[src/rtl/load_hazard_stall_unit_if.sv]
// load_hazard_stall_unit_if: hazard inputs from ID/EX/MEM and stall controls back to the pipeline.
interface load_hazard_stall_unit_if #(
    parameter int REG_W  = 5,
    parameter int CW     = 2,
    parameter int PERF_W = 16
);
    logic [REG_W-1:0]  id_rs, id_rt, ex_rd, mem_rd;
    logic              id_uses_rs, id_uses_rt, id_is_branch;
    logic              ex_regwrite, ex_memread, mem_regwrite, mem_memread, ext_hold;
    logic              pcwrite, if_id_write, id_flush, stall_active;
    logic [CW-1:0]     stall_cnt;
    logic [PERF_W-1:0] stall_cycles;
    modport master (
        output id_rs, id_rt, ex_rd, mem_rd, id_uses_rs, id_uses_rt, id_is_branch,
               ex_regwrite, ex_memread, mem_regwrite, mem_memread, ext_hold,
        input  pcwrite, if_id_write, id_flush, stall_active, stall_cnt, stall_cycles
    );
    modport slave (
        input  id_rs, id_rt, ex_rd, mem_rd, id_uses_rs, id_uses_rt, id_is_branch,
               ex_regwrite, ex_memread, mem_regwrite, mem_memread, ext_hold,
        output pcwrite, if_id_write, id_flush, stall_active, stall_cnt, stall_cycles
    );
endinterface

[src/rtl/load_hazard_stall_unit.sv]
// load_hazard_stall_unit: counter-based load-use / branch-operand stall sequencer beside ID.
module load_hazard_stall_unit #(
    parameter int REG_W        = 5,
    parameter int LOAD_LAT     = 1,
    parameter int BRANCH_IN_ID = 0,
    parameter int PERF_W       = 16,
    parameter int CW           = $clog2(LOAD_LAT + 2)
) (
    input logic clk,
    input logic reset_n,
    load_hazard_stall_unit_if.slave bus
);
    typedef enum logic {IDLE, STALL} state_t;
    state_t            state;
    logic [CW-1:0]     cnt;
    logic [PERF_W-1:0] perf;
    logic              ex_hit, mem_hit, br, stall;
    logic [CW-1:0]     need;
    assign ex_hit  = bus.ex_rd != '0 && ((bus.id_uses_rs && bus.ex_rd == bus.id_rs) ||
                                         (bus.id_uses_rt && bus.ex_rd == bus.id_rt));
    assign mem_hit = bus.mem_rd != '0 && ((bus.id_uses_rs && bus.mem_rd == bus.id_rs) ||
                                          (bus.id_uses_rt && bus.mem_rd == bus.id_rt));
    assign br      = BRANCH_IN_ID != 0 && bus.id_is_branch;
    // a load hazard always needs >=1 bubble, so it dominates the single-bubble branch cases
    assign need = (bus.ex_memread && ex_hit) ? CW'(LOAD_LAT) + CW'(br) :
                  (br && ((bus.ex_regwrite && ex_hit) || (bus.mem_memread && mem_hit))) ? CW'(1) : '0;
    assign stall = reset_n && !bus.ext_hold && (state == STALL || need != '0);
    assign bus.id_flush     = stall;
    assign bus.pcwrite      = !stall && !(reset_n && bus.ext_hold);
    assign bus.if_id_write  = !stall && !(reset_n && bus.ext_hold);
    assign bus.stall_active = reset_n && state == STALL;
    assign bus.stall_cnt    = cnt;
    assign bus.stall_cycles = perf;
    always_ff @(posedge clk) begin
        if (!reset_n) begin
            state <= IDLE;
            cnt   <= '0;
            perf  <= '0;
        end else begin
            if (stall && perf != '1) perf <= perf + 1'b1;
            if (!bus.ext_hold) begin
                if (state == STALL) begin
                    state <= (cnt == CW'(1)) ? IDLE : STALL;
                    cnt   <= cnt - 1'b1;
                end else if (need > CW'(1)) begin
                    state <= STALL;
                    cnt   <= need - 1'b1;
                end
            end
        end
    end
endmodule

[src/flat_wrapper.sv]
// flat-port wrapper written by rule: the top's interface ports become plain ports
module load_hazard_stall_unit_flat 
#(
    parameter int REG_W        = 5,
    parameter int LOAD_LAT     = 1,
    parameter int BRANCH_IN_ID = 0,
    parameter int PERF_W       = 16,
    parameter int CW           = $clog2(LOAD_LAT + 2)
)
  (clk, reset_n, bus_id_rs, bus_id_rt, bus_ex_rd, bus_mem_rd, bus_id_uses_rs, bus_id_uses_rt, bus_id_is_branch, bus_ex_regwrite, bus_ex_memread, bus_mem_regwrite, bus_mem_memread, bus_ext_hold, bus_pcwrite, bus_if_id_write, bus_id_flush, bus_stall_active, bus_stall_cnt, bus_stall_cycles);
  load_hazard_stall_unit_if #(.REG_W(REG_W), .CW(CW), .PERF_W(PERF_W)) bus_i ();
  input logic clk;
  input logic reset_n;
  input wire logic [$bits(bus_i.id_rs)-1:0] bus_id_rs;
  input wire logic [$bits(bus_i.id_rt)-1:0] bus_id_rt;
  input wire logic [$bits(bus_i.ex_rd)-1:0] bus_ex_rd;
  input wire logic [$bits(bus_i.mem_rd)-1:0] bus_mem_rd;
  input wire logic [$bits(bus_i.id_uses_rs)-1:0] bus_id_uses_rs;
  input wire logic [$bits(bus_i.id_uses_rt)-1:0] bus_id_uses_rt;
  input wire logic [$bits(bus_i.id_is_branch)-1:0] bus_id_is_branch;
  input wire logic [$bits(bus_i.ex_regwrite)-1:0] bus_ex_regwrite;
  input wire logic [$bits(bus_i.ex_memread)-1:0] bus_ex_memread;
  input wire logic [$bits(bus_i.mem_regwrite)-1:0] bus_mem_regwrite;
  input wire logic [$bits(bus_i.mem_memread)-1:0] bus_mem_memread;
  input wire logic [$bits(bus_i.ext_hold)-1:0] bus_ext_hold;
  output wire logic [$bits(bus_i.pcwrite)-1:0] bus_pcwrite;
  output wire logic [$bits(bus_i.if_id_write)-1:0] bus_if_id_write;
  output wire logic [$bits(bus_i.id_flush)-1:0] bus_id_flush;
  output wire logic [$bits(bus_i.stall_active)-1:0] bus_stall_active;
  output wire logic [$bits(bus_i.stall_cnt)-1:0] bus_stall_cnt;
  output wire logic [$bits(bus_i.stall_cycles)-1:0] bus_stall_cycles;
  assign bus_i.id_rs = bus_id_rs;
  assign bus_i.id_rt = bus_id_rt;
  assign bus_i.ex_rd = bus_ex_rd;
  assign bus_i.mem_rd = bus_mem_rd;
  assign bus_i.id_uses_rs = bus_id_uses_rs;
  assign bus_i.id_uses_rt = bus_id_uses_rt;
  assign bus_i.id_is_branch = bus_id_is_branch;
  assign bus_i.ex_regwrite = bus_ex_regwrite;
  assign bus_i.ex_memread = bus_ex_memread;
  assign bus_i.mem_regwrite = bus_mem_regwrite;
  assign bus_i.mem_memread = bus_mem_memread;
  assign bus_i.ext_hold = bus_ext_hold;
  assign bus_pcwrite = bus_i.pcwrite;
  assign bus_if_id_write = bus_i.if_id_write;
  assign bus_id_flush = bus_i.id_flush;
  assign bus_stall_active = bus_i.stall_active;
  assign bus_stall_cnt = bus_i.stall_cnt;
  assign bus_stall_cycles = bus_i.stall_cycles;
  load_hazard_stall_unit #(.REG_W(REG_W), .LOAD_LAT(LOAD_LAT), .BRANCH_IN_ID(BRANCH_IN_ID), .PERF_W(PERF_W), .CW(CW)) u_core (.clk(clk), .reset_n(reset_n), .bus(bus_i));
endmodule
[config.mk]
export PLATFORM = ihp-sg13g2
export DESIGN_NAME = load_hazard_stall_unit_flat
export DESIGN_NICKNAME = d
export VERILOG_FILES = /design/src/rtl/load_hazard_stall_unit_if.sv /design/src/rtl/load_hazard_stall_unit.sv /design/src/flat_wrapper.sv
export SDC_FILE = /design/constraint.sdc
export NUM_CORES = 1
export LEC_CHECK = 0
export BUFFER_PORTS_ARGS = -buffer_cell sg13g2_buf_4
export CAP_MARGIN = 15
export CORE_MARGIN = 35
export CORE_UTILIZATION = 50
export DETAILED_ROUTE_END_ITERATION = 8
export GPL_ROUTABILITY_DRIVEN = 0
export GPL_TIMING_DRIVEN = 0
export PLACE_DENSITY = 0.78
export SYNTH_ARGS = -nofsm -noshare
export SYNTH_HDL_FRONTEND = slang
export SYNTH_SLANG_ARGS = --single-unit
[constraint.sdc]
create_clock -name clk -period 3.5 [get_ports clk]
set_input_delay 0.875 -clock clk [delete_from_list [all_inputs] [get_ports clk]]
set_output_delay 0.875 -clock clk [all_outputs]
set_load 0.03 [all_outputs]
* Word level (Yosys, flattened, before mapping)
Cells that the tools add are included.
** Word-level totals
- Register bits :: 19
- Input port bits :: 30
- Output and inout port bits :: 22
- Logic and storage cells :: 37
** Cells by class
- Add/sub/neg operators :: 3
- $lt $le $gt $ge :: 1
- Equal/unequal tests :: 4
- Mux-type cells :: 6
- Bitwise operators :: 1
- Reductions and logical operators :: 19
** Operator list (count)
- adder 16 x 1 -> 16 bit, second input constant :: 1
- != test 16 bit, second input constant :: 1
- == test 5 bit :: 2
- logical AND 1 bit :: 10
- nonzero test 5 bit :: 1
- two-way mux 1 bit :: 4
- two-way mux 2 bit :: 2
- nonzero test 2 bit :: 2
- subtractor 2 x 1 -> 2 bit, second input constant :: 2
- zero test 1 bit :: 3
- == test 2 x 1 -> 1 bit, second input constant :: 1
- > comparator 2 x 1 -> 1 bit, second input constant :: 1
- logical OR 1 bit :: 2
- AND reduction 2 bit :: 1
- inverter 1 bit :: 1

* Longest topological paths before layout
Gate-level depths: netlist (run 1).
- Word-level depth :: 11
- Depth in mapped cells :: 7
- Mapped depth without buffers :: 5

* Worst setup path after synthesis (run 1)
OpenSTA, ideal clock, no wires.
- Path type :: input-to-output
- From :: input bus_ex_rd[3]
- To :: output bus_pcwrite
- Arrival time :: 1855 ps
- Required time :: 2625 ps
- Slack :: 770 ps
- Stages :: 6
- Buffers on the path :: 1
- Cells stage by stage :: nor4_1 -> a21oi_1 -> nand2_1 -> o21ai_1 -> a21oi_1 -> buf_1
** On the way
- Cells in the longest elaborated chain, start to end :: 11
- Elaborated cells between the ends (all ways) :: 14
- Classes of those cells :: 2 x eq/ne; 1 x mux; 11 x reduce/logical
** RTL lines
- start: declaration :: RTL line flat_wrapper.sv:16 : input wire logic [$bits(bus_i.ex_rd)-1:0] bus_ex_rd;
- == test 5 bit (on tied branches) :: RTL line load_hazard_stall_unit.sv:19, load_hazard_stall_unit.sv:20
- logical AND 1 bit (on tied branches) :: RTL line load_hazard_stall_unit.sv:19, load_hazard_stall_unit.sv:20
- logical OR 1 bit :: RTL line load_hazard_stall_unit.sv:19 : assign ex_hit = bus.ex_rd != '0 && ((bus.id_uses_rs && bus.ex_rd == bus.id_rs) ||
- logical AND 1 bit (*) :: RTL line load_hazard_stall_unit.sv:19
- logical AND 1 bit (*) :: RTL line load_hazard_stall_unit.sv:25 : assign need = (bus.ex_memread && ex_hit) ? CW'(LOAD_LAT) + CW'(br) :
- two-way mux 1 bit (*) :: RTL line load_hazard_stall_unit.sv:25
- nonzero test 2 bit (*) :: RTL line load_hazard_stall_unit.sv:27 : assign stall = reset_n && !bus.ext_hold && (state == STALL || need != '0);
- logical OR 1 bit (*) :: RTL line load_hazard_stall_unit.sv:27
- logical AND 1 bit (*) :: RTL line load_hazard_stall_unit.sv:27
- zero test 1 bit (*)
- logical AND 1 bit (*)
- end: declaration :: RTL line flat_wrapper.sv:26 : output wire logic [$bits(bus_i.pcwrite)-1:0] bus_pcwrite;
Mark *: on every way between the ends. The rest lies on a longest branch, timed or not.

* Worst setup path after layout (run 1)
- From :: input bus_ex_rd[0]
- To :: output bus_id_flush
** On the way
- Cells in the longest elaborated chain, start to end :: 9
- Elaborated cells between the ends (all ways) :: 12
- Classes of those cells :: 2 x eq/ne; 1 x mux; 9 x reduce/logical
** RTL lines
- == test 5 bit (on tied branches) :: RTL line load_hazard_stall_unit.sv:19, load_hazard_stall_unit.sv:20
- logical AND 1 bit (on tied branches) :: RTL line load_hazard_stall_unit.sv:19, load_hazard_stall_unit.sv:20
- logical OR 1 bit :: RTL line load_hazard_stall_unit.sv:19
- logical AND 1 bit (*) :: RTL line load_hazard_stall_unit.sv:19
- logical AND 1 bit (*) :: RTL line load_hazard_stall_unit.sv:25
- two-way mux 1 bit (*) :: RTL line load_hazard_stall_unit.sv:25
- nonzero test 2 bit (*) :: RTL line load_hazard_stall_unit.sv:27
- logical OR 1 bit (*) :: RTL line load_hazard_stall_unit.sv:27
- logical AND 1 bit (*) :: RTL line load_hazard_stall_unit.sv:27
- end: declaration :: RTL line flat_wrapper.sv:28 : output wire logic [$bits(bus_i.id_flush)-1:0] bus_id_flush;
Marks and branches as above.

==> results of run 1 <==
cells in the final DEF, fill, tap and decap left out:
cell type / Yosys / routed
xnor2_1: 3 / 3
a21oi_1: 5 / 5
or4_1: 1 / 1
dfrbpq_1: 19 / 19
and2_1: 23 / 23
a22oi_1: 1 / 1
nand2b_1: 4 / 4
nand2_1: 5 / 5
nor4_1: 4 / 4
nand4_1: 12 / 12
nor2b_1: 2 / 2
a221oi_1: 2 / 2
buf_1: 7 / 16
and4_1: 2 / 2
buf_4: 0 / 47
or3_1: 1 / 1
o21ai_1: 8 / 8
a21o_1: 1 / 1
mux2_1: 15 / 15
inv_1: 11 / 12
buf_8: 2 / 2
nand3_1: 2 / 2
tiehi: 1 / 19
nand3b_1: 9 / 9
nor4_2: 1 / 1
xor2_1: 8 / 8
nor2_1: 20 / 20
and3_1: 1 / 1
nor3_1: 2 / 2
metal layers:
metal,share of wire [%],GRT usage (%),vias to the layer above
Metal1,-,-,740
Metal2,55,12.5,624
Metal3,39,6.43,68
Metal4,6.0,0.0451,0
Metal5,0,0,-
area by class of cell:
type | instances | area [sq um]
Fill cell | 239 | 1390
Clock buffer | 5 | 72.6
Tie cell | 19 | 138
Multi-Input combinational cell | 132 | 1460
Clock inverter | 1 | 5.44
Timing Repair Buffer | 51 | 675
Sequential cell | 19 | 931
Inverter | 11 | 59.9
Buffer | 9 | 98.0
worst reg2reg max path: cells and delay by family (launching register included):
family	cells	stage delay, ns
AND/OR/NAND/NOR	3	0.77
buffers and inverters	2	0.30
flip-flops	1	0.23
multiplexers	1	0.18
AO/OA/AOI/OAI	1	0.16
state kept, by name, summed over array words and instances (netlist names):
| register | count |
|---|---|
| u_core.bus.stall_cnt | 2 |
| u_core.state | 1 |
| u_core.bus.stall_cycles | 16 |
per-stage QoR:
step	cells	setup slack, ns	cell area (sq um)	power [mW]
2_1_floorplan	190	0.770	2690	0.318
3_3_place_gp	232	0.675	3300	0.338
3_5_place_dp	241	0.591	3360	0.341
4_1_cts	247	0.583	3440	0.448
5_1_grt	247	0.457	3440	0.460
6_report	247	0.567	3440	0.446
report_power, final:
part	total (mW)	internal, mW	switching [mW]
sequential	0.293	0.293	0.000108
combinational	0.0446	0.0227	0.0218
clock	0.108	0.0535	0.0548
logic make-up after synthesis:
family | Yosys count | share of synthesized area, %
buf+inv | 20 | 6.17
flops | 19 | 36.4
mux | 15 | 10.6
simple gates | 89 | 33.6
other cells | 1 | 0.284
xor+xnor | 11 | 6.24
compound gates | 17 | 6.67
worst max-delay path by stage:
stage	slack (ns)	depth (start not counted)	endpoint	from
after floorplan	0.77	6	bus_pcwrite	bus_ex_rd[3]
after global placement	0.68	8	bus_id_flush	bus_ex_rd[0]
after detailed placement	0.59	9	bus_id_flush	bus_ex_rd[0]
after CTS	0.58	9	bus_id_flush	bus_ex_rd[0]
after global routing	0.46	9	bus_id_flush	bus_ex_rd[0]
final	0.57	9	bus_id_flush	bus_ex_rd[0]
==> metrics.md, run 1 <==
| Metric | Value |
|---|---|
| First-pass GRT wire length | `10000 um` |
| PostCTS Resize Cnt | `0` |
| Final period util | `83.8%` |
| Routed WL | `6590 um` |
| Crit. End Element | `output pin` |
| Reg-to-reg critical path endpoint | `u_core.bus.stall_cycles[11]` |
| Metal3 wire len | `2600 um` |
| Vias in the first global route | `1399` |
| Buffers & Inverters on Critical Path | `4` |
| Cells after Synth | `172` |
| Synth area leaders | `dfrbpq_1, mux2_1, and2_1` |
| Antenna violations before repair | `0` |
| Number of max-fanout violations in the final report | `0` |
| Yosys Warn Count | `1` |
| Relative slew slack | `87.9%` |
| Residual DRC | `0` |
| Reg clk slew, reported paths | `0.05 ns` |
| Die height | `142 um` |
| Core footprint | `4830 sq um` |
| Sum of negative setup slack | `0 ns` |
| GR Util All Layers | `4.58%` |
| Initial core utilization | `52.9%` |
| Largest net degree at the start of global routing | `9` |
| Crit-path max FO | `8` |
| ANT cells | `0` |
| Die Wd | `142 um` |
| Metal4 routed WL | `398 um` |
| Post-CTS Setup Inserts | `0` |
| Power per cell area | `130 nW/um^2` |
| Metal2 WL | `3600 um` |
| Initial DRT Pass Iterations | `4` |
| Worst Hold Depth | `1` |
| Worst Setup Start Kind | `input port` |
| Top cells by count, synth | `and2_1, nor2_1, dfrbpq_1, mux2_1, nand4_1` |
| Fin nets | `278` |
| Cell taking the most area after synthesis | `dfrbpq_1` |
| Max Freq | `341 MHz` |
| CP top delay family | `buffers and inverters` |
| Num CTS Buffers | `5` |
| H-tree depth | `2` |
| N_taps | `0` |
| Initial drt markers | `84` |
| Most frequent cell after synthesis | `and2_1` |
| Min Tclk post-route | `2.93 ns` |
| Hold buffers post-CTS | `0` |
| Final Skew | `0.00620 ns` |
| Required time of the critical path | `2.62 ns` |
| Hold Crit Start | `u_core.bus.stall_cnt[0]` |
| Outcome | `completed` |
| Final Hold Fails | `0` |
| Root buf cell | `buf_4` |
| Crit-path cells | `buf_4 -> xor2_1 -> nor4_1 -> a22oi_1 -> buf_1 -> buf_1 -> o21ai_1 -> nor2b_1 -> buf_4` |
| Final slew viol count | `0` |
| Worst Hold Path EP | `u_core.state` |
| Ratio of cells with drive above 1 in the final layout | `20.2%` |
| Clock Latency Late Sink | `0.19 ns` |
| Routed wire length per instance | `26.7 um` |
| Ports | `52` |
| CTS max path bufs | `2` |
| Leak | `109 nW` |
| Rows | `18` |
| Final setup violation count | `0` |
| Actual slew at the worst max-slew pin | `0.305 ns` |
| Post-synth top area share | `36.4%` |
| Main flop type after synthesis | `dfrbpq_1` |
| Vias per cell | `5.80` |
| CTS sink cnt | `19` |
| Antenna-violating nets left | `0` |
| CTS tree | `done` |
| GRT overflow | `0` |
| Maxcap violations | `0` |
| CP max-delay cell | `nor4_1` |
| Syn Area/Cell | `14.9 sq um` |
| Sequential-to-total area share from yosys stat | `36.4%` |
| VDD IR max | `1.29 mV` |
| Port-buffer cells | `42` |
| RSZ-0062 raised after global routing | `no` |
| Synthesized cell area | `2560 sq um` |
| Min-Delay Path Class | `reg -> reg` |
| Area growth, synth to finish | `34.5%` |
| Via count | `1432` |
| Crit path kind | `in -> out` |
| WHS | `0.313 ns` |
| Worst r2r path cells | `7` |
| Max incr delay on CP | `0.20 ns` |
| Final core occ | `71.2%` |
| Worst flop-to-flop path startpoint | `u_core.bus.stall_cycles[3]` |
| Critical Path AT | `2.06 ns` |
| Yosys reg bits | `19` |
| Die Footprint | `20000 sq um` |
| DP Wirelength | `5420 um` |
| Post-synth cell types | `28` |
| R2R setup slack | `1.74 ns` |
Note: power is estimated with default switching activity, not from simulation.
==> run 2, diff against run 1 <==
--- a/config.mk
+++ b/config.mk
@@ -5,14 +5,15 @@
 export SDC_FILE = /design/constraint.sdc
 export NUM_CORES = 1
 export LEC_CHECK = 0
+export ABC_AREA = 1
 export BUFFER_PORTS_ARGS = -buffer_cell sg13g2_buf_4
 export CAP_MARGIN = 15
 export CORE_MARGIN = 35
-export CORE_UTILIZATION = 50
+export CORE_UTILIZATION = 45
 export DETAILED_ROUTE_END_ITERATION = 8
 export GPL_ROUTABILITY_DRIVEN = 0
 export GPL_TIMING_DRIVEN = 0
-export PLACE_DENSITY = 0.78
+export PLACE_DENSITY = 0.77
 export SYNTH_ARGS = -nofsm -noshare
 export SYNTH_HDL_FRONTEND = slang
 export SYNTH_SLANG_ARGS = --single-unit
==> constraint.sdc (replaced) <==
create_clock -name clk -period 2.6 [get_ports clk]
set_input_delay 0.65 -clock clk [delete_from_list [all_inputs] [get_ports clk]]
set_output_delay 0.65 -clock clk [all_outputs]
set_load 0.03 [all_outputs]
==> metrics.md, run 2 <==
| Metric | Value |
|---|---|
| Outcome | `completed` |
| Ports | `52 (unchanged)` |
| Die Footprint | `19400 sq um (-3.0%)` |
| Post-synth cell types | `22 (-21%)` |
| Min-Delay Path Class | `reg -> reg` |
| ANT cells | `0 (unchanged)` |
| Sum of negative setup slack | `0 ns (unchanged)` |
| Critical path depth | `12 (+3)` |
| Placed Cells | `221 (-8.3%)` |
| Max Freq | `423 MHz` |
| Synthesized cell area | `2170 sq um (-15%)` |
| Critical Path AT | `1.71 ns (-0.35 ns)` |
| Hold buffers post-CTS | `0 (unchanged)` |
| Relative slew slack | `92.7% (+4.8 points)` |
| Actual slew at the worst max-slew pin | `0.183 ns (-0.121 ns)` |
| Most frequent CP cell | `nand2_1` |
| Initial core utilization | `48.8% (-4.2 points)` |
| Reg clk slew, reported paths | `0.06 ns (about the same)` |
| Post-CTS Setup Inserts | `0 (unchanged)` |
| CTS tree | `done` |
| Final Skew | `0.00956 ns (+0.00336 ns)` |
| CP top delay family | `simple AND/OR/NAND/NOR gates` |
| Post-synth top area share | `43.0% (+6.6 points)` |
| Syn Area/Cell | `13.7 sq um (-7.8%)` |
| Max incr delay on CP | `0.17 ns (-0.03 ns)` |
| Antenna violations before repair | `0 (unchanged)` |
| Root buf cell | `buf_2` |
| Final slew viol count | `0 (unchanged)` |
| Max reg flops | `16 (unchanged)` |
| Initial DRT Pass Iterations | `4 (unchanged)` |
| VDD IR max | `1.97 mV (+53%)` |
| Yosys reg bits | `19 (unchanged)` |
| Leak | `111 nW (+1.8%)` |
| Yosys Warn Count | `1 (unchanged)` |
| Crit. End Element | `output pin` |
| Crit-path cells | `buf_4 -> inv_1 -> nor2_1 -> nor3_1 -> nand4_1 -> nand2_1 -> nand2_1 -> nand2_1 -> nand2_1 -> inv_1 -> buf_1 -> buf_4` |
| H-tree depth | `2 (unchanged)` |
| Overall power | `0.541 mW (+21%)` |
| Required time of the critical path | `1.95 ns (-0.67 ns)` |
| N_taps | `0 (unchanged)` |
| Final instance area | `2980 sq um (-13%)` |
| Num CTS Buffers | `5 (unchanged)` |
| First-pass GRT wire length | `7920 um (-21%)` |
| PostCTS Resize Cnt | `0 (unchanged)` |
| Fin nets | `258 (-7.2%)` |
| Fin cells | `227 (-8.1%)` |
| RSZ-0062 raised after global routing | `no` |
| Vias per cell | `5.22 (-10%)` |
| Most frequent cells in the layout | `buf_4, nand2_1, inv_1` |
| Top cells by count, synth | `nand2_1, dfrbpq_1, inv_1, a21oi_1, nor2_1` |
| Most frequent cell after synthesis | `nand2_1` |
| GR Util All Layers | `3.74% (-0.84 points)` |
| Number of max-fanout violations in the final report | `0 (unchanged)` |
| Min Tclk post-route | `2.36 ns` |
| Maxcap violations | `0 (unchanged)` |
| Rows | `17 (-1)` |
| Most common cell after layout, fill and taps aside | `buf_4` |
| Final Hold Fails | `0 (unchanged)` |
| Cell taking the most area after synthesis | `dfrbpq_1` |
| Final core occ | `67.1% (-4.1 points)` |
| Power per cell area | `182 nW/um^2 (+40%)` |
| Via count | `1185 (-17%)` |
| Port-buffer cells | `42 (unchanged)` |
| Worst r2r path cells | `13 (+6)` |
| Die height | `139 um (-1.5%)` |
| Synth area leaders | `dfrbpq_1, nand2_1, a21oi_1` |
| Placed cell area | `2930 sq um (-13%)` |
| Final period util | `90.8%` |
| Largest net degree at the start of global routing | `9 (unchanged)` |
| Cells after Synth | `158 (-8.1%)` |
| Main flop type after synthesis | `dfrbpq_1` |
| Sequential-to-total area share from yosys stat | `43.0% (+6.6 points)` |
| Ratio of cells with drive above 1 in the final layout | `24.2% (+4.0 points)` |
| Die Wd | `139 um (-1.5%)` |
| Core footprint | `4440 sq um (-8.1%)` |
| GRT overflow | `0 (unchanged)` |
| Routed wire length per instance | `23.1 um (-13%)` |
| Antenna-violating nets left | `0 (unchanged)` |
| Crit-path max FO | `6 (-2)` |
| Final setup violation count | `0 (unchanged)` |
| CTS sink cnt | `19 (unchanged)` |
| Residual DRC | `0 (unchanged)` |
| DP Wirelength | `4510 um (-17%)` |
| Area growth, synth to finish | `37.5%` |
| Buffers & Inverters on Critical Path | `5 (+1)` |
| Worst Setup Start Kind | `input port` |
| Crit path kind | `in -> out` |
| Worst Hold Depth | `2 (+1)` |
| Vias in the first global route | `1194 (-15%)` |
| Initial drt markers | `36 (-57%)` |
| CP max-delay cell | `nand2_1` |
| Routed WL | `5250 um (-20%)` |
| CTS max path bufs | `2 (unchanged)` |
| Clock Latency Late Sink | `0.19 ns (about the same)` |
[run 2: cell count changes after synthesis, sizes merged, moves of 8 or more]
cell,delta
mux2,-15
nand2,+25
nand4,-10
nand3,+12
nand3b,-9
a21oi,+13
and2,-23
inv,+8
[run 2: final cells by class]
| cell class | count | area (sq um) |
|---|---|---|
| clock buffer | 5 | 45.4 |
| buffer | 5 | 76.2 |
| tie | 19 | 138 |
| inverter | 19 | 103 |
| multi-input combinational | 114 | 1050 |
| timing repair buffer | 45 | 631 |
| clock inverter | 1 | 5.44 |
| fill | 221 | 1460 |
| sequential | 19 | 931 |
[run 2: worst paths after layout]
path	endpoint	start	slack (ns)
max	bus_id_flush	bus_ex_rd[3]	0.24
min	u_core.bus.stall_cycles[6]	u_core.bus.stall_cycles[6]	0.31
max reg2reg	u_core.bus.stall_cycles[8]	u_core.bus.stall_cycles[0]	0.71
min reg2reg	u_core.bus.stall_cycles[6]	u_core.bus.stall_cycles[6]	0.31
[run 2: report_power, final]
part           switching, mW  internal, mW
Combinational         0.0215        0.0261
Sequential          0.000236         0.393
Clock                 0.0604        0.0394
Total                 0.0822         0.458
[run 2: logic make-up after synthesis]
kind of cell	after synthesis	share of synthesized area (%)
AO/OA/AOI/OAI	24	10.5
flip-flops	19	43.0
XOR/XNOR	10	6.70
AND/OR/NAND/NOR	80	31.2
other	1	0.335
buffers and inverters	24	8.29
[run 2: tightest hold or removal path, delay by kind of cell, from the launching register on]
kind,cells,cell delay [ns]
AO/OA/AOI/OAI,1,0.05
buffers and inverters,1,0.04
flip-flops,1,0.20
[run 2: metrics by stage]
step | setup slack [ns] | hold slack [ns]
after CTS | 0.232 | 0.312
after global placement | 0.109 | 0.299
after detailed placement | 0.239 | 0.295
after floorplan | 0.473 | 0.290
final | 0.238 | 0.310
after global routing | 0.0822 | 0.345
[run 2: per-layer routing]
metal	GRT usage (%)	routed length, um	vias to the layer above
Metal1	-	-	643
Metal2	9.86	3090	528
Metal3	5.54	2120	14
Metal4	0	39	0
Metal5	0	0	-
==> run 3, diff against run 2 <==
--- a/config.mk
+++ b/config.mk
@@ -5,11 +5,11 @@
 export SDC_FILE = /design/constraint.sdc
 export NUM_CORES = 1
 export LEC_CHECK = 0
-export ABC_AREA = 1
+export ABC_AREA = 0
 export BUFFER_PORTS_ARGS = -buffer_cell sg13g2_buf_4
 export CAP_MARGIN = 15
 export CORE_MARGIN = 35
-export CORE_UTILIZATION = 45
+export CORE_UTILIZATION = 47
 export DETAILED_ROUTE_END_ITERATION = 8
 export GPL_ROUTABILITY_DRIVEN = 0
 export GPL_TIMING_DRIVEN = 0
==> metrics.md, run 3 (same netlist as run 1, synthesis figures left out) <==
| Metric | Value |
|---|---|
| CTS sink cnt | `19 (unchanged)` |
| GR Util All Layers | `4.50% (+0.76 points)` |
| H-tree depth | `2 (unchanged)` |
| Min-Delay Path Class | `reg -> reg` |
| Rows | `18 (+1)` |
| Core footprint | `5000 sq um (+13%)` |
| Most common cell after layout, fill and taps aside | `buf_4` |
| Reg-to-reg critical path endpoint | `u_core.bus.stall_cycles[12]` |
| ANT cells | `0 (unchanged)` |
| Max Freq | `397 MHz (-6.1%)` |
| Worst Setup Start Kind | `input port` |
| Min Tclk post-route | `2.52 ns (+0.154 ns)` |
| Placed Cells | `241 (+9.0%)` |
| Pre-CTS setup slack | `0.102 ns (-0.137 ns)` |
| Power per cell area | `174 nW/um^2 (-4.3%)` |
| Final setup violation count | `0 (unchanged)` |
| Clock Latency Late Sink | `0.19 ns (about the same)` |
| Initial DRT Pass Iterations | `4 (unchanged)` |
| Max reg flops | `16 (unchanged)` |
| Worst Hold Depth | `1 (-1)` |
| Post-CTS Setup Inserts | `0 (unchanged)` |
| Crit. End Element | `output pin` |
| Routed wire length per instance | `26.7 um (+15%)` |
| Die Wd | `144 um (+3.2%)` |
| Outcome | `completed` |
| Leak | `120 nW (+8.3%)` |
| Max incr delay on CP | `0.21 ns (+0.04 ns)` |
| VDD IR max | `1.49 mV (-25%)` |
| Initial core utilization | `51.2% (+2.4 points)` |
| Worst setup margin | `0.0843 ns (-0.154 ns)` |
| R2R setup slack | `0.86 ns (+0.15 ns)` |
| DP Wirelength | `5540 um (+23%)` |
| Most frequent cells in the layout | `buf_4, and2_1, nor2_1` |
| Worst Hold Path EP | `u_core.state` |
| Crit-path max FO | `8 (+2)` |
| Fin cells | `247 (+8.8%)` |
| Final period util | `96.8% (+5.9 points)` |
| Residual DRC | `0 (unchanged)` |
| Die height | `144 um (+3.2%)` |
| Final Skew | `0.00409 ns (-0.00547 ns)` |
| Vias per cell | `5.60 (+7.3%)` |
| Largest net degree at the start of global routing | `9 (unchanged)` |
| GRT overflow | `0 (unchanged)` |
| Antenna violations before repair | `0 (unchanged)` |
| Initial drt markers | `58 (+61%)` |
| N_taps | `0 (unchanged)` |
| Hold buffers post-CTS | `0 (unchanged)` |
| Worst r2r path cells | `7 (-6)` |
| Routed WL | `6590 um (+26%)` |
| First-pass GRT wire length | `10000 um (+26%)` |
| Worst flop-to-flop path startpoint | `u_core.bus.stall_cycles[3]` |
| Hold Crit Start | `u_core.bus.stall_cnt[0]` |
| Fin nets | `278 (+7.8%)` |
| Final core occ | `68.9% (+1.8 points)` |
| Port-buffer cells | `42 (unchanged)` |
| Relative slew slack | `88.4% (-4.3 points)` |
| Ratio of cells with drive above 1 in the final layout | `20.2% (-4.0 points)` |
| Root buf cell | `buf_4` |
| Via count | `1383 (+17%)` |
| Maxcap violations | `0 (unchanged)` |
| Required time of the critical path | `1.95 ns (about the same)` |
| Num CTS Buffers | `5 (unchanged)` |
| RSZ-0062 raised after global routing | `no` |
| Die Footprint | `20700 sq um (+6.4%)` |
| Antenna-violating nets left | `0 (unchanged)` |
| Ports | `52 (unchanged)` |
| CP max-delay cell | `nor4_1` |
| Final slew viol count | `0 (unchanged)` |
| CTS max path bufs | `2 (unchanged)` |
| Critical Path AT | `1.87 ns (+0.16 ns)` |
| Final Hold Fails | `0 (unchanged)` |
| Crit path kind | `in -> out` |
| Crit-path cells | `buf_4 -> xor2_1 -> nor4_1 -> a22oi_1 -> buf_1 -> buf_1 -> o21ai_1 -> nor2b_1 -> buf_4` |
| Vias in the first global route | `1453 (+22%)` |
| Area growth, synth to finish | `34.5%` |
| PostCTS Resize Cnt | `0 (unchanged)` |
| Actual slew at the worst max-slew pin | `0.290 ns (+0.107 ns)` |
| CTS tree | `done` |
| Number of max-fanout violations in the final report | `0 (unchanged)` |
| Reg clk slew, reported paths | `0.04 ns (-0.02 ns)` |
| Sum of negative setup slack | `0 ns (unchanged)` |
## run 3: worst max path at each step
| stage | start | endpoint | slack, ns | depth (start not counted) |
|---|---|---|---|---|
| 6_report | bus_ex_rd[3] | bus_id_flush | 0.08 | 9 |
| 5_1_grt | bus_ex_rd[3] | bus_id_flush | 0.02 | 9 |
| 4_1_cts | bus_ex_rd[0] | bus_id_flush | 0.09 | 9 |
| 3_5_place_dp | bus_ex_rd[0] | bus_id_flush | 0.10 | 9 |
| 3_3_place_gp | bus_ex_rd[0] | bus_id_flush | 0.22 | 8 |
| 2_1_floorplan | bus_ex_rd[3] | bus_pcwrite | 0.32 | 6 |
## run 3: layer usage
metal,wire length [um],vias up,track usage (%)
Metal3,2420,28,5.99
Metal5,0,-,0
Metal1,-,741,-
Metal4,170,0,0
Metal2,4000,614,12.7
## run 3: final cells by class
| type | count | area (sq um) |
|---|---|---|
| Inverter | 11 | 59.9 |
| Sequential cell | 19 | 931 |
| Clock inverter | 1 | 5.44 |
| Tie cell | 19 | 138 |
| Fill cell | 253 | 1550 |
| Multi-Input combinational cell | 132 | 1460 |
| Timing Repair Buffer | 51 | 675 |
| Clock buffer | 5 | 72.6 |
| Buffer | 9 | 98.0 |
## run 3: stage by stage
step                total power, mW  hold slack, ns  cell area, sq um
CTS                           0.603           0.319              3440
global route                  0.619           0.339              3440
global placement              0.455           0.299              3300
detailed placement            0.459           0.306              3360
finish                        0.598           0.319              3440
floorplan                     0.428           0.331              2690
## run 3: worst max-delay path, delay by kind of cell
family / cells / cell delay, ns
buf+inv: 4 / 0.45
simple gates: 2 / 0.36
xor+xnor: 1 / 0.10
compound gates: 2 / 0.30
## run 3: power by group
| part | internal (mW) | switching, mW |
|---|---|---|
| combinational | 0.0305 | 0.0295 |
| sequential | 0.395 | 0.000172 |
| clock | 0.0719 | 0.0710 |
| total | 0.497 | 0.101 |
